$ cat config.mk
export PLATFORM = asap7
export DESIGN_NAME = multi_fan_ctrl
export DESIGN_NICKNAME = d
export VERILOG_FILES = /design/src/rtl/multi_fan_ctrl_pkg.sv /design/src/rtl/multi_fan_ctrl_channel.sv /design/src/rtl/multi_fan_ctrl.sv
export SDC_FILE = /design/constraint.sdc
export NUM_CORES = 1
export LEC_CHECK = 0
export ABC_CLOCK_PERIOD_IN_PS = 790
export BUFFER_PORTS_ARGS = -buffer_cell BUFx2_ASAP7_75t_R
export CAP_MARGIN = 20
export CELL_PAD_IN_SITES_DETAIL_PLACEMENT = 2
export CELL_PAD_IN_SITES_GLOBAL_PLACEMENT = 2
export CORE_MARGIN = 3
export CORE_UTILIZATION = 30
export CORNER = TC
export CTS_CLUSTER_SIZE = 10
export DETAILED_ROUTE_END_ITERATION = 12
export GPL_TIMING_DRIVEN = 0
export PLACE_DENSITY = 0.72
export RECOVER_POWER = 25
export SYNTH_ARGS = -nofsm -noshare
export SYNTH_HDL_FRONTEND = slang
export SYNTH_SLANG_ARGS = --single-unit
export TNS_END_PERCENT = 50
$ cat constraint.sdc
# times in ps, capacitances in fF
create_clock -name clk -period 790 [get_ports clk]
set_input_delay 118.5 -clock clk [delete_from_list [all_inputs] [get_ports clk]]
set_output_delay 118.5 -clock clk [all_outputs]
set_load 2 [all_outputs]
$ cat src/rtl/multi_fan_ctrl_pkg.sv
// Shared definitions for the multi-channel fan controller: stall FSM
// encoding, saturation constants and the proportional auto-duty helper.
package multi_fan_ctrl_pkg;

  typedef enum logic [1:0] {
    ST_RUN     = 2'd0,
    ST_SUSPECT = 2'd1,
    ST_KICK    = 2'd2
  } fan_state_t;

  localparam logic [11:0] DUTY_FULL = 12'hFFF;
  localparam logic [15:0] RPM_SAT   = 16'hFFFF;
  localparam logic [9:0]  EDGE_SAT  = 10'd1023;

  // Floor duty at or below target; above it the error is scaled onto the
  // floor in 17 bits so the clamp sees the true sum.
  function automatic logic [11:0] calc_auto_duty(
    input logic [11:0] temp,
    input logic [11:0] temp_target,
    input logic [11:0] duty_min,
    input logic [11:0] duty_max,
    input int unsigned kp_shift
  );
    logic signed [12:0] err;
    logic        [16:0] sum;
    err = $signed({1'b0, temp}) - $signed({1'b0, temp_target});
    sum = {5'd0, duty_min} + ({5'd0, err[11:0]} << kp_shift);
    if (err <= 13'sd0)
      calc_auto_duty = duty_min;
    else if (sum > {5'd0, duty_max})
      calc_auto_duty = duty_max;
    else
      calc_auto_duty = sum[11:0];
  endfunction

endpackage

$ cat src/rtl/multi_fan_ctrl_channel.sv
// One fan channel: tach synchroniser (plus optional deglitch filter when
// FAN_TACH_DEGLITCH_EN is defined), edge counter, RPM latch, stall/kick
// FSM, wrap-aligned duty load and PWM compare.
module multi_fan_ctrl_channel
  import multi_fan_ctrl_pkg::*;
#(
  parameter int RPM_MUL   = 60,
  parameter int STALL_RPM = 300,
  parameter int STALL_WIN = 3,
  parameter int KICK_WIN  = 2
`ifdef FAN_TACH_DEGLITCH_EN
  , parameter int DEGLITCH_CYC = 16
`endif
) (
  input  logic        clk,
  input  logic        rstn,
  input  logic        tach,
  input  logic        mode,
  input  logic [11:0] manual_duty,
  input  logic [11:0] auto_duty,
  input  logic [11:0] pwm_cnt,
  input  logic        pwm_wrap,
  input  logic        win_end,
  output logic        pwm,
  output logic [11:0] duty,
  output logic [15:0] rpm,
  output logic        stall
);

  logic        tach_s1, tach_s2, tach_f, tach_prev, tach_rise;
  logic [9:0]  edges;
  logic [31:0] rpm_prod;
  logic [15:0] rpm_new;
  logic        low;
  logic [11:0] req_duty;
  fan_state_t  state, state_nxt;
  logic [7:0]  low_cnt, low_cnt_nxt, kick_cnt, kick_cnt_nxt;
  logic        stall_nxt;

  // Two-flop synchroniser for the asynchronous open-collector tach input.
  // NOTE: rstn is sampled inside the clocked body (synchronous reset), and all
  // state here uses <= so every flop sees pre-edge values of its neighbours.
  always_ff @(posedge clk) begin
    if (!rstn) begin
      tach_s1 <= 1'b0;
      tach_s2 <= 1'b0;
    end else begin
      tach_s1 <= tach;
      tach_s2 <= tach_s1;
    end
  end

`ifdef FAN_TACH_DEGLITCH_EN
  localparam int DG_W = $clog2(DEGLITCH_CYC + 1);
  logic [DG_W-1:0] dg_cnt;
  logic            tach_filt;

  // Filtered level follows the synchronised tach only after it has held a
  // new level for DEGLITCH_CYC consecutive cycles.
  always_ff @(posedge clk) begin
    if (!rstn) begin
      dg_cnt    <= '0;
      tach_filt <= 1'b0;
    end else if (tach_s2 == tach_filt) begin
      dg_cnt <= '0;
    end else if (dg_cnt == DG_W'(DEGLITCH_CYC - 1)) begin
      tach_filt <= tach_s2;
      dg_cnt    <= '0;
    end else begin
      dg_cnt <= dg_cnt + 1'b1;
    end
  end
  assign tach_f = tach_filt;
`else
  assign tach_f = tach_s2;
`endif

  assign tach_rise = tach_f & ~tach_prev;
  assign rpm_prod  = 32'(edges) * 32'(RPM_MUL);
  assign rpm_new   = (rpm_prod > 32'(RPM_SAT)) ? RPM_SAT : rpm_prod[15:0];
  assign low       = (rpm_new < 16'(STALL_RPM));
  assign req_duty  = mode ? manual_duty : auto_duty;

  // Rising-edge counter; an edge in the window-end cycle seeds the new window.
  always_ff @(posedge clk) begin
    if (!rstn) begin
      tach_prev <= 1'b0;
      edges     <= '0;
      rpm       <= '0;
    end else begin
      tach_prev <= tach_f;
      if (win_end) begin
        edges <= {9'd0, tach_rise};
        rpm   <= rpm_new;
      end else if (tach_rise && edges != EDGE_SAT) begin
        edges <= edges + 10'd1;
      end
    end
  end

  // Stall FSM next state: acts on window ends, except that a zero request
  // parks the channel in RUN immediately since a stopped fan is not a stall.
  // NOTE: every output gets its hold value first so no path infers a latch.
  always_comb begin
    state_nxt    = state;
    low_cnt_nxt  = low_cnt;
    kick_cnt_nxt = kick_cnt;
    stall_nxt    = stall;
    if (req_duty == 12'd0) begin
      state_nxt    = ST_RUN;
      low_cnt_nxt  = '0;
      kick_cnt_nxt = '0;
      stall_nxt    = 1'b0;
    end else if (win_end) begin
      case (state)
        ST_RUN: begin
          if (low) begin
            if (STALL_WIN <= 1) begin
              state_nxt    = ST_KICK;
              stall_nxt    = 1'b1;
              kick_cnt_nxt = '0;
            end else begin
              state_nxt   = ST_SUSPECT;
              low_cnt_nxt = 8'd1;
            end
          end
        end
        ST_SUSPECT: begin
          if (!low) begin
            state_nxt   = ST_RUN;
            low_cnt_nxt = '0;
          end else if (low_cnt + 8'd1 == 8'(STALL_WIN)) begin
            state_nxt    = ST_KICK;
            stall_nxt    = 1'b1;
            kick_cnt_nxt = '0;
            low_cnt_nxt  = '0;
          end else begin
            low_cnt_nxt = low_cnt + 8'd1;
          end
        end
        ST_KICK: begin
          if (kick_cnt + 8'd1 == 8'(KICK_WIN)) begin
            kick_cnt_nxt = '0;
            if (!low) begin
              state_nxt = ST_RUN;
              stall_nxt = 1'b0;
            end
          end else begin
            kick_cnt_nxt = kick_cnt + 8'd1;
          end
        end
        default: state_nxt = ST_RUN;
      endcase
    end
  end

  // Stall FSM state register.
  always_ff @(posedge clk) begin
    if (!rstn) begin
      state    <= ST_RUN;
      low_cnt  <= '0;
      kick_cnt <= '0;
      stall    <= 1'b0;
    end else begin
      state    <= state_nxt;
      low_cnt  <= low_cnt_nxt;
      kick_cnt <= kick_cnt_nxt;
      stall    <= stall_nxt;
    end
  end

  // Duty changes only at the counter wrap, so a period is never cut short.
  always_ff @(posedge clk) begin
    if (!rstn) begin
      duty <= '0;
      pwm  <= 1'b0;
    end else begin
      if (pwm_wrap)
        duty <= (state == ST_KICK && req_duty != 12'd0) ? DUTY_FULL : req_duty;
      pwm <= (duty == DUTY_FULL) || (pwm_cnt < duty);
    end
  end

endmodule

$ cat src/rtl/multi_fan_ctrl.sv
// N-channel closed-loop fan controller top: auto-duty arithmetic, shared
// PWM counter/prescaler and RPM window timer feeding N fan channels.
// Define FAN_TACH_DEGLITCH_EN to enable the tach deglitch filter.
module multi_fan_ctrl
  import multi_fan_ctrl_pkg::*;
#(
  parameter int N_FAN      = 2,
  parameter int PWM_PRESC  = 1,
  parameter int WIN_CYCLES = 25_000_000,
  parameter int RPM_MUL    = 60,
  parameter int DUTY_MIN   = 800,
  parameter int DUTY_MAX   = 4095,
  parameter int KP_SHIFT   = 4,
  parameter int STALL_RPM  = 300,
  parameter int STALL_WIN  = 3,
  parameter int KICK_WIN   = 2
`ifdef FAN_TACH_DEGLITCH_EN
  , parameter int DEGLITCH_CYC = 16
`endif
) (
  input  logic                clk,
  input  logic                rstn,
  input  logic [11:0]         temp,
  input  logic [11:0]         temp_target,
  input  logic [N_FAN-1:0]    mode,
  input  logic [12*N_FAN-1:0] manual_duty,
  input  logic [N_FAN-1:0]    tach,
  output logic [N_FAN-1:0]    pwm,
  output logic [12*N_FAN-1:0] duty,
  output logic [16*N_FAN-1:0] rpm,
  output logic                rpm_valid,
  output logic [N_FAN-1:0]    stall
);

  localparam int PRESC_W = (PWM_PRESC > 1) ? $clog2(PWM_PRESC) : 1;
  localparam int WIN_W   = (WIN_CYCLES > 1) ? $clog2(WIN_CYCLES) : 1;

  logic [11:0]        auto_duty;
  logic [PRESC_W-1:0] presc_cnt;
  logic [11:0]        pwm_cnt;
  logic               pwm_tick, pwm_wrap;
  logic [WIN_W-1:0]   win_cnt;
  logic               win_end;

  assign pwm_tick = (presc_cnt == PRESC_W'(PWM_PRESC - 1));
  assign pwm_wrap = pwm_tick && (pwm_cnt == DUTY_FULL);
  assign win_end  = (win_cnt == WIN_W'(WIN_CYCLES - 1));

  // Registered auto target shared by every channel in auto mode.
  always_ff @(posedge clk) begin
    if (!rstn)
      auto_duty <= '0;
    else
      auto_duty <= calc_auto_duty(temp, temp_target, 12'(DUTY_MIN),
                                  12'(DUTY_MAX), KP_SHIFT);
  end

  // Prescaled 12-bit PWM counter common to all channels.
  always_ff @(posedge clk) begin
    if (!rstn) begin
      presc_cnt <= '0;
      pwm_cnt   <= '0;
    end else if (pwm_tick) begin
      presc_cnt <= '0;
      pwm_cnt   <= pwm_cnt + 12'd1;
    end else begin
      presc_cnt <= presc_cnt + 1'b1;
    end
  end

  // RPM measurement window timer and its end-of-window strobe.
  always_ff @(posedge clk) begin
    if (!rstn) begin
      win_cnt   <= '0;
      rpm_valid <= 1'b0;
    end else begin
      win_cnt   <= win_end ? '0 : win_cnt + 1'b1;
      rpm_valid <= win_end;
    end
  end

  for (genvar i = 0; i < N_FAN; i++) begin : g_ch
    multi_fan_ctrl_channel #(
      .RPM_MUL   (RPM_MUL),
      .STALL_RPM (STALL_RPM),
      .STALL_WIN (STALL_WIN),
      .KICK_WIN  (KICK_WIN)
`ifdef FAN_TACH_DEGLITCH_EN
      , .DEGLITCH_CYC(DEGLITCH_CYC)
`endif
    ) u_ch (
      .clk         (clk),
      .rstn        (rstn),
      .tach        (tach[i]),
      .mode        (mode[i]),
      .manual_duty (manual_duty[12*i +: 12]),
      .auto_duty   (auto_duty),
      .pwm_cnt     (pwm_cnt),
      .pwm_wrap    (pwm_wrap),
      .win_end     (win_end),
      .pwm         (pwm[i]),
      .duty        (duty[12*i +: 12]),
      .rpm         (rpm[16*i +: 16]),
      .stall       (stall[i])
    );
  end

endmodule
$ cat asap7_excerpts/config.mk
# From asap7/config.mk (excerpt)
# A value set with ?= is a default, which the design's own settings replace.
export DONT_USE_CELLS          = *x1p*_ASAP7* *xp*_ASAP7*
export DONT_USE_CELLS          += SDF* ICG*
export IO_PLACER_H             ?= M4
export IO_PLACER_V             ?= M5
export PLACE_DENSITY ?= 0.60
export MIN_ROUTING_LAYER       ?= M2
export MIN_CLK_ROUTING_LAYER   ?= M4
export MAX_ROUTING_LAYER       ?= M7
$ cat asap7_excerpts/tech.lef
# From asap7/lef/asap7_tech_1x_201209.lef (excerpt)
LAYER M1
  TYPE ROUTING ;
  DIRECTION VERTICAL ;
  PITCH 0.036 ;
  WIDTH 0.018 ;
END M1
LAYER M2
  TYPE ROUTING ;
  DIRECTION HORIZONTAL ;
  WIDTH 0.018 ;
  PITCH 0.045 0.036 ;
END M2
LAYER M3
  TYPE ROUTING ;
  DIRECTION VERTICAL ;
  PITCH 0.036 ;
  WIDTH 0.018 ;
END M3
LAYER M4
  TYPE ROUTING ;
  DIRECTION HORIZONTAL ;
  PITCH 0.048 ;
  WIDTH 0.024 ;
END M4
LAYER M5
  TYPE ROUTING ;
  DIRECTION VERTICAL ;
  PITCH 0.048 ;
  WIDTH 0.024 ;
END M5
LAYER M6
  TYPE ROUTING ;
  DIRECTION HORIZONTAL ;
  PITCH 0.064 ;
  WIDTH 0.032 ;
END M6
LAYER M7
  TYPE ROUTING ;
  DIRECTION VERTICAL ;
  PITCH 0.064 ;
  WIDTH 0.032 ;
  TYPE ROUTING ;
  DIRECTION VERTICAL ;
END M7
# From asap7/lef/asap7sc7p5t_28_R_1x_220121a.lef (excerpt)
SITE asap7sc7p5t
  CLASS CORE ;
  SIZE 0.054 BY 0.270 ;
END asap7sc7p5t
$ cat asap7_excerpts/setRC.tcl
# From asap7/setRC.tcl (excerpt)
# kohm/um and fF/um, for estimates until the routed wires are extracted.
set_layer_rc -layer M2 -resistance 4.62311E-02 -capacitance 1.84542E-01
set_layer_rc -layer M3 -resistance 3.63251E-02 -capacitance 1.53955E-01
set_layer_rc -layer M4 -resistance 2.03083E-02 -capacitance 1.89434E-01
set_layer_rc -layer M5 -resistance 1.93005E-02 -capacitance 1.71593E-01
set_layer_rc -layer M6 -resistance 1.18619E-02 -capacitance 1.76146E-01
set_layer_rc -layer M7 -resistance 1.25311E-02 -capacitance 1.47030E-01
set_wire_rc -signal -resistance 3.23151E-02 -capacitance 1.73323E-01
set_wire_rc -clock -resistance 5.13971E-02 -capacitance 1.44549E-01
$ cat asap7_excerpts/cells.lib
/* Excerpt of the cell library that the flow read, with its values unchanged. Cells: for some kinds
   of gate, the type with the most total area after synthesis of the first run. It also covers part
   of the worst setup path after synthesis of the first run. Some of that path's arcs have their
   delay table, in full. Where several tables fit an arc's edges, the slowest sets its delay; tables
   that set no delay on this path are left out. All files have the units and conditions of the
   first. Other cells, attributes and tables are omitted. */
/* asap7/lib/NLDM/asap7sc7p5t_AO_RVT_TT_nldm_211120.lib.gz */
library (asap7sc7p5t_AO_RVT_TT_nldm_211120) {
  delay_model : table_lookup;
  capacitive_load_unit (1,ff);
  leakage_power_unit : "1pW";
  time_unit : "1ps";
  voltage_unit : "1V";
  nom_temperature : 25;
  nom_voltage : 0.7;
  operating_conditions (PVT_0P7V_25C) {
    process : 1;
    temperature : 25;
    voltage : 0.7;
  }
  lu_table_template (delay_template_7x7_x1) {
    variable_1 : input_net_transition;
    variable_2 : total_output_net_capacitance;
  }
  cell (AO31x2_ASAP7_75t_R) {
    area : 0.23328;
    pin (Y) {
      direction : output;
      function : "(A1 * A2 * A3) + (B)";
      timing () {
        related_pin : "A3";
        timing_sense : positive_unate;
        timing_type : combinational;
        cell_fall (delay_template_7x7_x1) {
          index_1 ("5, 10, 20, 40, 80, 160, 320");
          index_2 ("1.44, 2.88, 5.76, 11.52, 23.04, 46.08, 92.16");
          values ( \
            "20.2473, 23.3334, 28.6238, 38.3239, 57.2002, 94.7008, 169.577", \
            "21.6734, 24.7576, 30.0473, 39.7607, 58.6316, 96.1347, 171.01", \
            "24.3187, 27.3941, 32.6787, 42.3936, 61.2712, 98.7782, 173.656", \
            "28.8561, 31.9973, 37.3423, 47.0429, 65.9608, 103.475, 178.353", \
            "35.2733, 38.5846, 44.0595, 53.9053, 72.8917, 110.447, 185.303", \
            "44.2564, 47.8032, 53.5582, 63.595, 82.6036, 120.214, 195.123", \
            "57.0893, 61.0722, 67.2739, 77.6365, 96.9363, 134.302, 209.236" \
          );
        }
      }
    }
    pin (A1) {
      direction : input;
      capacitance : 1.10756;
      rise_capacitance : 1.09548;
      fall_capacitance : 1.10756;
    }
    pin (A2) {
      direction : input;
      capacitance : 1.03094;
      rise_capacitance : 1.03094;
      fall_capacitance : 1.02899;
    }
    pin (A3) {
      direction : input;
      capacitance : 1.02065;
      rise_capacitance : 1.02065;
      fall_capacitance : 1.01781;
    }
    pin (B) {
      direction : input;
      capacitance : 0.911775;
      rise_capacitance : 0.911775;
      fall_capacitance : 0.910546;
    }
  }
}
/* asap7/lib/NLDM/asap7sc7p5t_INVBUF_RVT_TT_nldm_220122.lib.gz */
library (asap7sc7p5t_INVBUF_RVT_TT_nldm_211120) {
  lu_table_template (delay_template_7x7_x1) {
    variable_1 : input_net_transition;
    variable_2 : total_output_net_capacitance;
  }
  cell (INVx1_ASAP7_75t_R) {
    area : 0.04374;
    leakage_power () {
      value : 51.1588;
    }
    pin (Y) {
      direction : output;
      function : "!A";
      timing () {
        related_pin : "A";
        timing_sense : negative_unate;
        timing_type : combinational;
        cell_rise (delay_template_7x7_x1) {
          index_1 ("5, 10, 20, 40, 80, 160, 320");
          index_2 ("0.72, 1.44, 2.88, 5.76, 11.52, 23.04, 46.08");
          values ( \
            "6.90715, 9.84125, 15.5755, 26.9756, 49.6911, 95.0852, 185.841", \
            "8.69936, 11.6159, 17.3129, 28.738, 51.4415, 96.774, 187.526", \
            "11.5932, 15.2686, 21.1646, 32.4575, 55.0418, 100.506, 191.151", \
            "15.6899, 20.6986, 28.2361, 39.9619, 62.513, 107.798, 198.791", \
            "21.0838, 28.1233, 38.7407, 54.3196, 77.9532, 123.03, 213.516", \
            "28.5652, 38.3047, 53.061, 74.7708, 106.1, 154.007, 243.749", \
            "38.8422, 52.0426, 72.259, 102.852, 146.785, 210.057, 305.864" \
          );
        }
      }
    }
    pin (A) {
      direction : input;
      capacitance : 0.619928;
      rise_capacitance : 0.619928;
      fall_capacitance : 0.619647;
    }
  }
}
/* asap7/lib/NLDM/asap7sc7p5t_OA_RVT_TT_nldm_211120.lib.gz */
library (asap7sc7p5t_OA_RVT_TT_nldm_211120) {
  cell (OA21x2_ASAP7_75t_R) {
    area : 0.10206;
    leakage_power () {
      value : 177.822;
    }
    pin (Y) {
      direction : output;
      function : "(A1 * B) + (A2 * B)";
    }
    pin (A1) {
      direction : input;
      capacitance : 0.554684;
      rise_capacitance : 0.547145;
      fall_capacitance : 0.554684;
    }
    pin (A2) {
      direction : input;
      capacitance : 0.584891;
      rise_capacitance : 0.583924;
      fall_capacitance : 0.584891;
    }
    pin (B) {
      direction : input;
      capacitance : 0.572654;
      rise_capacitance : 0.572654;
      fall_capacitance : 0.565111;
    }
  }
}
/* asap7/lib/NLDM/asap7sc7p5t_SEQ_RVT_TT_nldm_220123.lib */
library (asap7sc7p5t_SEQ_RVT_TT_nldm_220123) {
  cell (DFFHQNx1_ASAP7_75t_R) {
    area : 0.2916;
    leakage_power () {
      value : 229.737;
    }
    pin (QN) {
      direction : output;
      function : "IQN";
    }
    pin (CLK) {
      direction : input;
      capacitance : 0.474736;
      rise_capacitance : 0.474467;
      fall_capacitance : 0.474736;
    }
    pin (D) {
      direction : input;
      capacitance : 0.558822;
      rise_capacitance : 0.558822;
      fall_capacitance : 0.555706;
    }
    ff (IQN,IQNN) {
      clocked_on : "CLK";
      next_state : "!D";
    }
  }
}
/* asap7/lib/NLDM/asap7sc7p5t_SIMPLE_RVT_TT_nldm_211120.lib.gz */
library (asap7sc7p5t_SIMPLE_RVT_TT_nldm_211120) {
  lu_table_template (delay_template_7x7_x1) {
    variable_1 : input_net_transition;
    variable_2 : total_output_net_capacitance;
  }
  cell (XOR2x2_ASAP7_75t_R) {
    area : 0.16038;
    pin (Y) {
      direction : output;
      function : "(A * !B) + (!A * B)";
      timing () {
        related_pin : "B";
        timing_sense : negative_unate;
        timing_type : combinational;
        when : "A";
        cell_rise (delay_template_7x7_x1) {
          index_1 ("5, 10, 20, 40, 80, 160, 320");
          index_2 ("1.44, 2.88, 5.76, 11.52, 23.04, 46.08, 92.16");
          values ( \
            "32.5345, 36.3248, 42.84, 54.7157, 77.7193, 123.356, 214.509", \
            "34.2749, 38.0655, 44.5554, 56.4433, 79.4343, 125.095, 216.234", \
            "37.7394, 41.5295, 48.0387, 59.902, 82.9035, 128.555, 219.702", \
            "43.6157, 47.4716, 53.9766, 65.8144, 88.7999, 134.452, 225.6", \
            "52.0016, 55.7896, 62.2897, 74.1808, 97.1982, 142.854, 233.986", \
            "63.9462, 67.7605, 74.2719, 86.1931, 109.219, 154.952, 246.014", \
            "81.2097, 85.0174, 91.5746, 103.507, 126.559, 172.199, 263.328" \
          );
        }
      }
    }
    pin (A) {
      direction : input;
      capacitance : 0.920837;
      rise_capacitance : 0.839147;
      fall_capacitance : 0.920837;
    }
    pin (B) {
      direction : input;
      capacitance : 0.972031;
      rise_capacitance : 0.972031;
      fall_capacitance : 0.964337;
    }
  }
}
# Word level (Yosys, flattened, before mapping)
# Index checks and enable logic that the tools add are counted.
totals:
  ff_bits: 173
  in_bits: 54
  out_inout_bits: 61
  elab_cells: 165
classes:
  n_addsub: 11
  mul: 2
  n_lt_le_gt_ge: 8
  eq_ne: 26
  muxes: 50
  bitwise: 6
  n_reduce_logical: 32
op_table:
  columns: ["op", "n"]
  rows:
  - ["8-bit two-way mux", 12]
  - ["8-bit one-hot mux with 2 select lines", 4]
  - ["12-bit two-way mux", 5]
  - ["12-bit equality test (second input constant)", 3]
  - ["8-bit by 1-bit adder with 8-bit output (second input constant)", 4]
  - ["8-bit by 2-bit equality test with 1-bit output (second input constant)", 4]
  - ["16-bit greater-than comparator (second input constant)", 2]
  - ["16-bit by 9-bit less-than comparator with 1-bit output (second input constant)", 2]
  - ["16-bit two-way mux", 2]
  - ["10-bit by 4-bit multiplier with 14-bit output (second input constant)", 2]
  - ["25-bit by 1-bit adder with 25-bit output (second input constant)", 1]
  - ["25-bit equality test (second input constant)", 1]
  - ["12-bit zero test", 2]
  - ["12-bit less-than comparator", 2]
  - ["12-bit nonzero test", 2]
  - ["10-bit by 1-bit adder with 10-bit output (second input constant)", 2]
  - ["2-bit two-way mux", 10]
  - ["10-bit inequality test (second input constant)", 2]
  - ["10-bit by 16-bit adder with 17-bit output (first input constant)", 1]
  - ["17-bit by 12-bit greater-than comparator with 1-bit output (second input constant)", 1]
  - ["2-bit by 1-bit inequality test with 1-bit output (second input constant)", 8]
  - ["13-bit by 1-bit <= comparator with 1-bit output (second input constant)", 1]
  - ["12-bit by 12-bit subtractor with 13-bit output", 1]
  - ["12-bit by 1-bit adder with 12-bit output (second input constant)", 1]
  - ["21 further kinds", 60]

# Longest topological paths before layout
# Gate-level depths: netlist of the first run.
logic_depth:
  word_depth: 7
  depth_mapped: 22

# Cells and area by module
# A second synthesis of the first run with hierarchy kept.
unflattened:
  cells_unflattened: 1483
  area_unflattened_um2: 179.217
modules_own_cells:
  columns: ["mod", "instances", "cells_per_inst", "area_each_um2", "seq_area_each_um2"]
  rows:
  - ["multi_fan_ctrl_channel (g_ch[1].u_ch)", 1, 583, 70.567, 17.204]
  - ["multi_fan_ctrl_channel (g_ch[0].u_ch)", 1, 590, 69.328, 17.204]
  - ["multi_fan_ctrl", 1, 310, 39.322, 13.997]

# Worst setup path before layout of the first run
# OpenSTA, ideal clock, no wires.
synth_timing:
  kind: "register to register"
  startpoint: "register g_ch[1].u_ch.edges[3]"
  endpoint: "register g_ch[1].u_ch.low_cnt[0]"
  t_arrival_ps: 677.1
  setup_slack_ps: 92.6
  stages_incl_launch_ff: 17
  n_path_buf: 2
  synth_period_minus_slack_ps: 697.4
  path_cell_list: "DFFHQNx1 -> BUFx2 -> INVx1 -> FAx1 -> INVx1 -> FAx1 -> XOR2x2 -> NAND2x1 -> AO21x1 -> AO21x1 -> AO31x2 -> XOR2x2 -> AND5x1 -> OA211x2 -> BUFx2 -> OR2x2 -> AND3x1"
synth_between:
  elab_chain_cells: 6
  elab_cells_between_ends: 8
  cone_classes: "mul (1); order compare (2); eq/ne (1); mux (3); reduce/logical (1)"
synth_lines:
  columns: ["item", "line", "source"]
  rows:
  - ["start, declared", "multi_fan_ctrl_channel.sv:31", "logic [9:0] edges;"]
  - ["start signal, assigned", "multi_fan_ctrl_channel.sv:93", "edges <= {9'd0, tach_rise};"]
  - ["start signal, assigned", "multi_fan_ctrl_channel.sv:96", "edges <= edges + 10'd1;"]
  - ["10-bit by 4-bit multiplier with 14-bit output *", "multi_fan_ctrl_channel.sv:79", "assign rpm_prod = 32'(edges) * 32'(RPM_MUL);"]
  - ["16-bit greater-than comparator", "multi_fan_ctrl_channel.sv:80", "assign rpm_new = (rpm_prod > 32'(RPM_SAT)) ? RPM_SAT : rpm_prod[15:0];"]
  - ["16-bit two-way mux *", "multi_fan_ctrl_channel.sv:80", null]
  - ["16-bit by 9-bit less-than comparator with 1-bit output *", "multi_fan_ctrl_channel.sv:81", "assign low = (rpm_new < 16'(STALL_RPM));"]
  - ["8-bit two-way mux / 2-bit by 1-bit inequality test with 1-bit output (equally long branches)", null, null]
  - ["8-bit one-hot mux with 2 select lines / 3-bit AND reduction (equally long branches)", null, null]
  - ["end signal, assigned", "multi_fan_ctrl_channel.sv:166", "low_cnt <= low_cnt_nxt;"]
  - ["end, declared", "multi_fan_ctrl_channel.sv:37", "logic [7:0] low_cnt, low_cnt_nxt, kick_cnt, kick_cnt_nxt;"]
# Every way passes the cells marked *; elsewhere a longest branch is shown, timed or not.
# A chain may end at the register's enable or synchronous reset.

# Final worst setup path of the first run
# Same ends and word-level chain as after synthesis.

# Use of the excerpt's cells after synthesis of the first run
synth_cell_usage:
  columns: ["cell", "n", "total_area_um2"]
  rows:
  - ["DFFHQNx1", 166, 48.406]
  - ["OA21x2", 83, 8.471]
  - ["INVx1", 187, 8.179]
  - ["XOR2x2", 20, 3.208]
  - ["AO31x2", 5, 1.166]
  - ["types not in the excerpt (36)", 879, 92.627]
  - ["total", 1340, 162.057]

# Slew, load and delay along the worst setup path after synthesis of the first run
# OpenSTA, ideal clock, no wires.
synth_path_start:
  kind: "register to register"
  launch_clk_at_ps: 0.0
synth_arcs:
  columns: ["cell", "pins", "edges", "input_transition_ps", "fanout", "output_load_fF", "arc_delay_ps", "t_out_ps"]
  rows:
  - ["DFFHQNx1", "CLK->QN", "rise->fall", 0.0, 3, 2.06, 52.4, 52.4]
  - ["BUFx2", "A->Y", "fall->fall", 29.2, 10, 6.91, 37.0, 89.5]
  - ["INVx1", "A->Y", "fall->rise", 27.7, 7, 7.79, 43.3, 132.8]
  - ["FAx1", "B->SN", "rise->fall", 71.4, 1, 0.62, 53.8, 186.6]
  - ["INVx1", "A->Y", "fall->rise", 33.9, 1, 1.49, 19.3, 205.9]
  - ["FAx1", "CI->SN", "rise->fall", 22.1, 6, 4.50, 113.2, 319.1]
  - ["XOR2x2", "B->Y", "fall->rise", 95.9, 3, 2.03, 55.9, 375.0]
  - ["NAND2x1", "B->Y", "rise->fall", 17.5, 1, 0.57, 9.1, 384.2]
  - ["AO21x1", "B->Y", "fall->fall", 10.1, 2, 1.50, 25.3, 409.5]
  - ["AO21x1", "A1->Y", "fall->fall", 15.2, 4, 3.13, 32.0, 441.6]
  - ["AO31x2", "A3->Y", "fall->fall", 25.3, 1, 0.96, 24.5, 466.1]
  - ["XOR2x2", "B->Y", "fall->rise", 8.1, 3, 2.14, 35.5, 501.5]
  - ["AND5x1", "C->Y", "rise->rise", 15.7, 10, 6.20, 63.0, 564.6]
  - ["OA211x2", "A2->Y", "rise->rise", 62.9, 1, 0.53, 37.4, 602.0]
  - ["BUFx2", "A->Y", "rise->rise", 11.7, 6, 5.80, 29.0, 631.0]
  - ["OR2x2", "B->Y", "rise->rise", 29.1, 1, 0.55, 23.4, 654.3]
  - ["AND3x1", "B->Y", "rise->rise", 8.0, 1, 0.56, 22.8, 677.1]
synth_path_end:
  t_arrival_ps: 677.1
  t_required_ps: 769.7
  setup_slack_ps: 92.6

==> impl_metrics.yaml, run 1 <==
outcome:
  status: "complete, no violations"
placement:
  place.port_buffers: 109
  hpwlAfterDp_mm: 3.50
  placed_cells: 1623
  place.gp.congestion: 0.569
  place_area_um2: 175
timing:
  fmax_ghz: 1.33
  skew_ps: 10.4
  tightest_slew_ps: 180
  tns_ps: 0
  maxSlewViolCount: 0
  post-route-min-period_ps: 751
  hold_violations: 0
  rsz0062_at_grt: "no"
  max-slew-margin-rel_pct: 43.6
  setup_violations: 0
  whs_ps: 42.9
  period_share_pct: 95.1
cts:
  htreeDepth: 4
  cts-root-buf: "BUFx8"
  clk_pin_slew_ps: 15
  cts-resized-gates: 0
  ctsLongestPathBuffers: 2
  cts_tree: "done"
  cts_sinks: 166
  postCtsHoldBufs: 0
  clock_latency_ps: 85
  cts_inserted_buffers: 17
critical_path:
  cp-start-kind: "flop"
  critical_path_class: "reg -> reg"
  r2r_cells: 17
  worstPathArrival_ps: 819
  path_max_fanout: 10
  cp.required_ps: 857
  critPathCaptureType: "flop"
cells_and_area:
  multiInputGateArea_um2: 101
  n_fill_cell: 3117
  n_antenna_cell: 0
  regArea_um2: 48.4
  final_area_um2: 185
  area_delta_synth_final_pct: 14.1
  nets: 1561
  mostFrequentLayoutCells: "187 x INVx1, 167 x BUFx2, 166 x DFFHQNx1, 93 x AND3x1, 89 x AO21x1"
  layout_commonest_cell: "INVx1"
  instances_no_fill: 1658
  drive_gt1_share_pct: 37.4
global_routing:
  grt_max_degree: 20
  grt_usage_pct: 6.07
  grt-ovfl-total: 0
  grt_pass1_vias: 11910
  grt_pass1_wl_mm: 6.62
route:
  drt_iter0_markers: 308
  vias: 12157
  drt-total-wl_mm: 4.32
  antenna_left: 0
  drc_errors: 0
  avgViaCountPerCell: 7.33
  routedWlPerCell_um: 2.61
  first_pass_iters: 4
floorplanning:
  num_rows: 85
  die_h_um: 29.2
  coreArea_um2: 532
  io_pins: 115
  design.die.area_um2: 855
  dieWidth_um: 29.2
  initial_core_util_pct: 30.5
flow_run:
  drv_cap: 0
logic_synthesis:
  netlist_area_um2: 162
  ys_ff_latch: 166
  synth_cell_types: 41
  synth.yosys.seq_area_share_pct: 29.9
  syn-instance-count: 1340
  syn_area_per_cell_um2: 0.121
  yosys_warnings: 1
power:
  ir_worst_vdd_mv: 2.07
  p_per_area_nw_per_um2: 3330
  leakage_nw: 188
hold_path:
  hp-class: "reg -> reg"
  holdPathStages: 1
## kinds of logic after synthesis
group / Yosys count / synth area share, %
AOI/OAI and AO/OA: 330 / 23.0
and+or+nand+nor: 467 / 26.3
other: 1 / 0.0270
buffers and inverters: 249 / 7.84
DFF: 166 / 29.9
xor gates and xnor gates: 67 / 6.64
adders and majority gates: 60 / 6.30
## state kept, by name (all words and copies together) (netlist names), 9 cells and up
name and flops:
g_ch.u_ch.kick_cnt 16, win_cnt 25, g_ch.u_ch.edges 20, g_ch.u_ch.rpm 28, pwm_cnt 12, auto_duty 9
g_ch.u_ch.duty 24, g_ch.u_ch.low_cnt 16
## synthesized netlist by cell type
cell type,number,area share [%]
MAJx2,28,2.3
OA21x2,83,5.2
AO21x1,89,4.8
AOI21x1,9,0.65
AOI221x1,2,0.25
AO22x1,5,0.40
AND5x1,15,1.1
OR3x1,53,2.9
BUFx3,2,0.11
OR4x1,18,1.1
BUFx2,58,2.6
INVx2,2,0.072
OA211x2,56,4.0
DFFHQNx1,166,30
XOR2x2,20,2.0
NOR3x1,1,0.099
INVx1,187,5.0
NOR2x1,63,3.4
AND4x1,22,1.4
OR5x1,8,0.58
OA22x2,3,0.27
XNOR2x1,1,0.11
NAND3x1,6,0.59
AO31x2,5,0.72
OAI22x1,8,0.72
OA31x2,2,0.27
NAND2x1,84,4.5
FAx1,32,4.0
OR2x2,56,3.0
OAI21x1,28,2.0
AOI211x1,10,1.1
AO222x2,1,0.11
AO32x1,13,0.94
AND2x2,48,2.6
OA221x2,1,0.14
AND3x1,93,5.0
XNOR2x2,46,4.6
AO221x1,11,0.99
AO211x2,1,0.14
TIELOx1,1,0.027
AOI22x1,3,0.27
## timing repair
action	4_1_cts	5_1_grt
setup buffers	0	3
endpoints found under the hold margin	0	0
endpoints found under the setup margin	0	3
## critical path: stages, from the launching register on
cell and delay, ps:
DFFHQNx1 59, BUFx2 40, INVx1 50, FAx1 57, INVx1 21, FAx1 69, BUFx2 42, NOR2x1 29
OAI21x1 30, AO31x2 32, AO21x1 27, AO221x1 36, AND5x1 45, AND5x1 71, OA211x2 41, BUFx2 32
OR2x2 26, AND3x1 23
## metal layers
layer	GRT usage [%]	wire, um
M2	12.8	1750
M3	12.4	2130
M4	1.89	223
M5	2.23	228
M6	0	0
M7	0	0
## report_power, final
part | switching (mW) | internal, mW | total, mW | leakage (nW)
logic | 0.0253 | 0.0260 | 0.0514 | 140
clock network | 0.136 | 0.173 | 0.309 | 11.9
registers | 0.00283 | 0.252 | 0.255 | 36.5
total | 0.164 | 0.451 | 0.615 | 188
## worst paths after layout
path	slack (ps)	endpoint	startpoint
worst max register to register	39	g_ch[1].u_ch.low_cnt[0]$_SDFFE_PP0P_	g_ch[1].u_ch.edges[3]$_SDFFE_PP0P_
worst max-delay path	39	g_ch[1].u_ch.low_cnt[0]$_SDFFE_PP0P_	g_ch[1].u_ch.edges[3]$_SDFFE_PP0P_
worst min-delay path	43	g_ch[0].u_ch.tach_f$_SDFF_PN0_	g_ch[0].u_ch.tach_s1$_SDFF_PN0_
worst min register to register	43	g_ch[0].u_ch.tach_f$_SDFF_PN0_	g_ch[0].u_ch.tach_s1$_SDFF_PN0_
## metrics by stage
stage               power, mW  setup slack (ps)  utilization [%]
floorplan               0.303              92.6                -
global placement        0.315              18.9             32.9
detailed placement      0.315              14.3             32.9
CTS                     0.620              13.9             34.7
global route            0.631              9.31             34.8
finish                  0.615              38.7             34.8
## final cells by class
type / count / share of cell area, %
Clock buffer: 18 / 3.11
Buffer: 60 / 2.38
Clock inverter: 14 / 2.00
Sequential cell: 166 / 26.2
Tie cell: 5 / 0.118
Inverter: 189 / 4.49
Tap cell: 170 / 2.68
Timing Repair Buffer: 112 / 4.44
Multi-Input combinational cell: 924 / 54.6
No activity file was read; power rests on OpenSTA's default activity.
==> run 2, diff against run 1 <==
--- a/config.mk
+++ b/config.mk
@@ -7,5 +7,4 @@
 export LEC_CHECK = 0
 export ABC_CLOCK_PERIOD_IN_PS = 790
-export BUFFER_PORTS_ARGS = -buffer_cell BUFx2_ASAP7_75t_R
 export CAP_MARGIN = 20
 export CELL_PAD_IN_SITES_DETAIL_PLACEMENT = 2
@@ -16,6 +15,7 @@
 export CTS_CLUSTER_SIZE = 10
 export DETAILED_ROUTE_END_ITERATION = 12
+export DONT_BUFFER_PORTS = 1
 export GPL_TIMING_DRIVEN = 0
-export PLACE_DENSITY = 0.72
+export PLACE_DENSITY = 0.69
 export RECOVER_POWER = 25
 export SYNTH_ARGS = -nofsm -noshare
==> constraint.sdc (replaced) <==
# times in ps, capacitances in fF
create_clock -name clk -period 790 [get_ports clk]
set_input_delay 158 -clock clk [delete_from_list [all_inputs] [get_ports clk]]
set_output_delay 158 -clock clk [all_outputs]
set_load 2 [all_outputs]
==> run 2 against run 1 <==
Hold slack improved by 6.7 ps. Final area fell by 5.1%. Routed wire length fell by 2.5%. Power fell by 4.5%. Die area did not move. Count of clock-buffer cells in the layout did not move. Fmax fell by 0.35%. Register-to-register slack got worse by 3 ps. Cell count fell by 6.7%. First-iteration DRC count fell by 23%. Sequential power barely moved. Largest power group unchanged.
==> impl_metrics.yaml, run 2 (synthesis results as in run 1) <==
placement:
  place.port_buffers: 0
  placed_cells: 1514
  place_area_um2: 167
  pre_cts_slack_ps: 11.6
  hpwlAfterDp_mm: 3.41
  place.gp.congestion: 0.557
timing:
  fmax_ghz: 1.33
  tns_ps: 0
  post-route-min-period_ps: 754
  hold_violations: 0
  setup_violations: 0
  max-slew-margin-rel_pct: 45.0
  tightest_slew_ps: 176
  whs_ps: 49.7
  rsz0062_at_grt: "no"
  skew_ps: 11.6
  period_share_pct: 95.4
  worst_slack_ps: 36.1
  maxSlewViolCount: 0
cts:
  ctsLongestPathBuffers: 2
  htreeDepth: 4
  cts_inserted_buffers: 17
  cts-resized-gates: 0
  cts_tree: "done"
  cts-root-buf: "BUFx8"
  cts_sinks: 166
  clk_pin_slew_ps: 15
  clock_latency_ps: 85
hold_path:
  worstHoldStart: "g_ch[1].u_ch.tach_s1$_SDFF_PN0_"
  hp-class: "reg -> reg"
  holdPathStages: 1
  whs_endpoint: "g_ch[1].u_ch.tach_f$_SDFF_PN0_"
critical_path:
  crit_chain: "BUFx2 > INVx1 > FAx1 > INVx1 > FAx1 > BUFx2 > NOR2x1 > OAI21x1 > AO21x1 > AO21x1 > AO221x1 > AND5x1 > AND5x1 > OA211x2 > BUFx2 > OR2x2 > AND3x1"
  critPathCaptureType: "flop"
  path_max_fanout: 10
  critPathTopFamily: "simple AND/OR/NAND/NOR gates"
  timing.rr.start: "g_ch[1].u_ch.edges[3]$_SDFFE_PP0P_"
  worstPathArrival_ps: 820
  cpMostUsedCell: "BUFx2"
  critical_path_class: "reg -> reg"
  reg2reg_slack_ps: 36
  cp-start-kind: "flop"
  crit_buf_inv: 5
  reg2reg_to: "g_ch[1].u_ch.low_cnt[0]$_SDFFE_PP0P_"
  r2r_cells: 17
  cp.required_ps: 856
  crit_slowest_cell: "AND5x1"
  cp_slowest_stage_delay_ps: 71
route:
  routedWlPerCell_um: 2.73
  avgViaCountPerCell: 7.61
  drt_iter0_markers: 236
  drc_errors: 0
  drt-total-wl_mm: 4.22
  antenna_left: 0
  first_pass_iters: 4
  vias: 11765
floorplanning:
  num_rows: 85
  io_pins: 115
  initial_core_util_pct: 30.5
  coreArea_um2: 532
  dieWidth_um: 29.2
  die_h_um: 29.2
  design.die.area_um2: 855
cells_and_area:
  drive_gt1_share_pct: 32.3
  fin_util_pct: 33.0
  mostFrequentLayoutCells: "187 x INVx1, 166 x DFFHQNx1, 93 x AND3x1, 89 x AO21x1, 84 x NAND2x1"
  regMostFlops: "g_ch.u_ch.rpm"
  instances_no_fill: 1547
  final_area_um2: 175
  layout_commonest_cell: "INVx1"
  nets: 1450
  largest_reg_flops: 28
  n_antenna_cell: 0
  reg_top3: "g_ch.u_ch.rpm x28, win_cnt x25, g_ch.u_ch.duty x24"
  area_delta_synth_final_pct: 8.21
  n_fill_cell: 2957
global_routing:
  use_m3_pct: 11.7
  grt_pass1_vias: 11411
  grt_use_m2_pct: 12.7
  grt_pass1_wl_mm: 6.38
  grt-ovfl-total: 0
  grt_max_degree: 18
  grtUsagem4_pct: 2.02
  grt_usage_pct: 5.89
  grt.busiest_layer: "M2"
outcome:
  status: "complete, no violations"
power:
  p_total_mw: 0.588
  ir_worst_vdd_mv: 1.39
  leakage_nw: 175
  p_per_area_nw_per_um2: 3350
flow_run:
  drv_cap: 0
-- run 2: worst max-delay path by stage --
| stage | start | to | slack (ps) | depth (start not counted) |
|---|---|---|---|---|
| 2_1_floorplan | temp[0] | auto_duty[5]$_SDFF_PN0_ | 68 | 22 |
| 3_3_place_gp | g_ch[1].u_ch.edges[3]$_SDFFE_PP0P_ | g_ch[1].u_ch.low_cnt[0]$_SDFFE_PP0P_ | 14 | 16 |
| 3_5_place_dp | g_ch[1].u_ch.edges[3]$_SDFFE_PP0P_ | g_ch[1].u_ch.low_cnt[0]$_SDFFE_PP0P_ | 12 | 16 |
| 4_1_cts | g_ch[1].u_ch.edges[3]$_SDFFE_PP0P_ | g_ch[1].u_ch.low_cnt[0]$_SDFFE_PP0P_ | 10 | 16 |
| 5_1_grt | g_ch[1].u_ch.edges[3]$_SDFFE_PP0P_ | g_ch[1].u_ch.low_cnt[0]$_SDFFE_PP0P_ | 3 | 17 |
| 6_report | g_ch[1].u_ch.edges[3]$_SDFFE_PP0P_ | g_ch[1].u_ch.low_cnt[0]$_SDFFE_PP0P_ | 36 | 17 |
-- run 2: power breakdown --
part / switching [mW] / total (mW) / leakage [nW] / internal [mW]
logic: 0.0227 / 0.0455 / 128 / 0.0227
clock network: 0.128 / 0.286 / 10.7 / 0.159
registers: 0.00288 / 0.256 / 36.5 / 0.253
total: 0.153 / 0.588 / 175 / 0.434
-- run 2: what timing repair did --
item | 4_1_cts | 5_1_grt
setup buffers | 0 | 1
endpoints found under the hold margin | 0 | 0
setup endpoints to repair | 0 | 9
hold buffers | 0 | 0
-- run 2: layout make-up --
type | instances | area, um^2 | area share, %
clock inverter | 14 | 2.65 | 1.51
buffer | 60 | 4.40 | 2.51
multi-input combinational | 924 | 101 | 57.5
clock buffer | 18 | 5.42 | 3.09
tie | 5 | 0.219 | 0.125
timing repair buffer | 1 | 0.0875 | 0.0499
inverter | 189 | 8.30 | 4.73
tap | 170 | 4.96 | 2.83
sequential | 166 | 48.4 | 27.6
-- run 2: worst reg2reg max path, stage by stage (launching register included) --
cell and delay (ps):
DFFHQNx1 60, BUFx2 41, INVx1 49, FAx1 58, INVx1 20, FAx1 70
BUFx2 43, NOR2x1 29, OAI21x1 29, AO21x1 32, AO21x1 26, AO221x1 38
AND5x1 45, AND5x1 71, OA211x2 43, BUFx2 32, OR2x2 27, AND3x1 24
-- run 2: routing by layer --
layer,vias up,routed length [um]
M1,4570,-
M2,6686,1750
M3,365,2020
M4,140,238
M5,4,210
M6,0,0
M7,-,0
==> run 3, diff against run 2 <==
- CORE_MARGIN: 3 -> default
- MAX_ROUTING_LAYER: default -> M5
- SLEW_MARGIN: default -> 5
==> run 3 against run 2 <==
Global-route usage increased by 4.1 points. First-iteration DRC count shrank 8.1%. Cell count is the same. Power increased by 5.1%. Non-clock buffer count is 1 higher. Sequential power about the same. Hold slack worse by 3.7 ps. Routed wire length down 4.9%. Utilization rose by 0.099 points. Via count decreased by 1.8%. Register-to-register slack gained 6 ps. Largest power group unchanged.
==> impl_metrics.yaml, run 3 (synthesis results as in run 1) <==
outcome:
  status: "complete, no violations"
global_routing:
  grt_max_degree: 17
  grt_usage_pct: 9.95
  grt-ovfl-total: 0
  grt_pass1_wl_mm: 6.14
  grt_pass1_vias: 11424
power:
  p_per_area_nw_per_um2: 3510
  leakage_nw: 177
  ir_worst_vdd_mv: 1.62
cells_and_area:
  layout_commonest_cell: "INVx1"
  reg_top3: "g_ch.u_ch.rpm x28, win_cnt x25, g_ch.u_ch.duty x24"
  multiInputGateArea_um2: 101
  n_fill_cell: 3008
  largest_reg_flops: 28
  regArea_um2: 48.4
  nets: 1451
  drive_gt1_share_pct: 32.3
  mostFrequentLayoutCells: "187 x INVx1, 166 x DFFHQNx1, 93 x AND3x1, 89 x AO21x1, 84 x NAND2x1"
  area_delta_synth_final_pct: 8.53
  n_antenna_cell: 0
  regMostFlops: "g_ch.u_ch.rpm"
route:
  drt_iter0_markers: 217
  drt-total-wl_mm: 4.01
  antenna_left: 0
  drc_errors: 0
  avgViaCountPerCell: 7.47
  first_pass_iters: 4
  routedWlPerCell_um: 2.59
  vias: 11559
flow_run:
  drv_cap: 0
timing:
  period_share_pct: 94.6
  tightest_slew_ps: 182
  fmax_ghz: 1.34
  tns_ps: 0
  skew_ps: 7.35
  rsz0062_at_grt: "no"
  maxSlewViolCount: 0
  whs_ps: 45.9
  hold_violations: 0
  max-slew-margin-rel_pct: 43.2
  setup_violations: 0
  post-route-min-period_ps: 748
critical_path:
  reg2reg_to: "g_ch[1].u_ch.low_cnt[0]$_SDFFE_PP0P_"
  path_max_fanout: 10
  critPathCaptureType: "flop"
  cp-start-kind: "flop"
  timing.rr.start: "g_ch[1].u_ch.edges[3]$_SDFFE_PP0P_"
  critPathTopFamily: "simple AND/OR/NAND/NOR gates"
  crit_slowest_cell: "AND5x1"
  crit_chain: "BUFx2 > INVx1 > FAx1 > INVx1 > FAx1 > BUFx2 > NOR2x1 > OAI21x1 > AO31x2 > AO21x1 > AO221x1 > AND5x1 > AND5x1 > OA211x2 > BUFx2 > OR2x2 > AND3x1"
  reg2reg_slack_ps: 42
  worstPathArrival_ps: 813
  cpMostUsedCell: "BUFx2"
  cp_slowest_stage_delay_ps: 69
  r2r_cells: 17
  cp.required_ps: 856
  critical_path_class: "reg -> reg"
  crit_buf_inv: 5
floorplanning:
  io_pins: 115
  die_h_um: 25.2
  initial_core_util_pct: 30.5
  dieWidth_um: 25.2
  coreArea_um2: 532
  design.die.area_um2: 637
  num_rows: 85
cts:
  clock_latency_ps: 83
  postCtsHoldBufs: 0
  cts_inserted_buffers: 17
  cts_tree: "done"
  clk_pin_slew_ps: 13
  cts_sinks: 166
  cts-root-buf: "BUFx8"
  htreeDepth: 4
  cts-resized-gates: 0
  ctsLongestPathBuffers: 2
hold_path:
  holdPathStages: 1
  hp-class: "reg -> reg"
  worstHoldStart: "g_ch[0].u_ch.tach_s1$_SDFF_PN0_"
  whs_endpoint: "g_ch[0].u_ch.tach_f$_SDFF_PN0_"
placement:
  place.gp.congestion: 0.612
  hpwlAfterDp_mm: 3.21
  place.port_buffers: 0
-- run 3: changes by cell type in the layout (fill, tap and decap cells not counted), sizes merged --
cell / previous run / this run
BUF: 79 / 86
CKINVDC: 5 / 3
INV: 198 / 193
-- run 3: repair_timing --
action / 4_1_cts / 5_1_grt
hold endpoints to repair: 0 / 0
endpoints found under the setup margin: 0 / 8
setup buffers: 0 / 2
-- run 3: per-layer routing --
layer | wire (um) | vias to the layer above | global-route usage (%)
M6 | 0 | 0 | -
M5 | 181 | 0 | 2.50
M2 | 1680 | 6502 | 16.9
M1 | - | 4571 | -
M7 | 0 | - | -
M4 | 179 | 134 | 2.14
M3 | 1970 | 352 | 15.6
-- run 3: worst max path at each step --
stage                                             from                                   end  slack, ps  depth (start not counted)
finish              g_ch[1].u_ch.edges[3]$_SDFFE_PP0P_  g_ch[1].u_ch.low_cnt[0]$_SDFFE_PP0P_         42                         17
global route        g_ch[1].u_ch.edges[3]$_SDFFE_PP0P_  g_ch[1].u_ch.low_cnt[0]$_SDFFE_PP0P_          6                         17
CTS                 g_ch[1].u_ch.edges[3]$_SDFFE_PP0P_  g_ch[1].u_ch.low_cnt[0]$_SDFFE_PP0P_         11                         16
detailed placement  g_ch[1].u_ch.edges[3]$_SDFFE_PP0P_  g_ch[1].u_ch.low_cnt[0]$_SDFFE_PP0P_         16                         16
global placement    g_ch[1].u_ch.edges[3]$_SDFFE_PP0P_  g_ch[1].u_ch.low_cnt[0]$_SDFFE_PP0P_         19                         16
floorplan                                      temp[0]               auto_duty[5]$_SDFF_PN0_         68                         22
-- run 3: cell type report --
cell class / instances / area share [%]
clock buffer: 24 / 4.05
timing repair buffer: 2 / 0.0995
sequential: 166 / 27.5
inverter: 189 / 4.72
multi-input combinational: 924 / 57.4
tie: 5 / 0.124
buffer: 60 / 2.50
tap: 170 / 2.82
clock inverter: 7 / 0.796
-- run 3: worst register-to-register path, stage by stage (launching register included) --
cell,delay (ps)
DFFHQNx1,59
BUFx2,40
INVx1,50
FAx1,59
INVx1,21
FAx1,67
BUFx2,43
NOR2x1,30
OAI21x1,30
AO31x2,32
AO21x1,27
AO221x1,38
AND5x1,46
AND5x1,70
OA211x2,42
BUFx2,31
OR2x2,27
AND3x1,23
-- run 3: per-stage QoR --
stage               cells  util, %  setup slack [ps]  cell area [um^2]  total power, mW
floorplan            1344        -              68.1               162            0.303
global placement     1514     31.4              19.2               167            0.309
detailed placement   1514     31.4              16.3               167            0.309
CTS                  1545     33.0              11.2               176            0.622
global route         1547     33.1              5.79               176            0.633
finish               1547     33.1              42.3               176            0.618
-- run 3: report_power, final --
| part | switching [mW] | internal [mW] | leakage (nW) |
|---|---|---|---|
| logic | 0.0227 | 0.0227 | 128 |
| registers | 0.00283 | 0.253 | 36.5 |
| clock network | 0.119 | 0.198 | 12.2 |
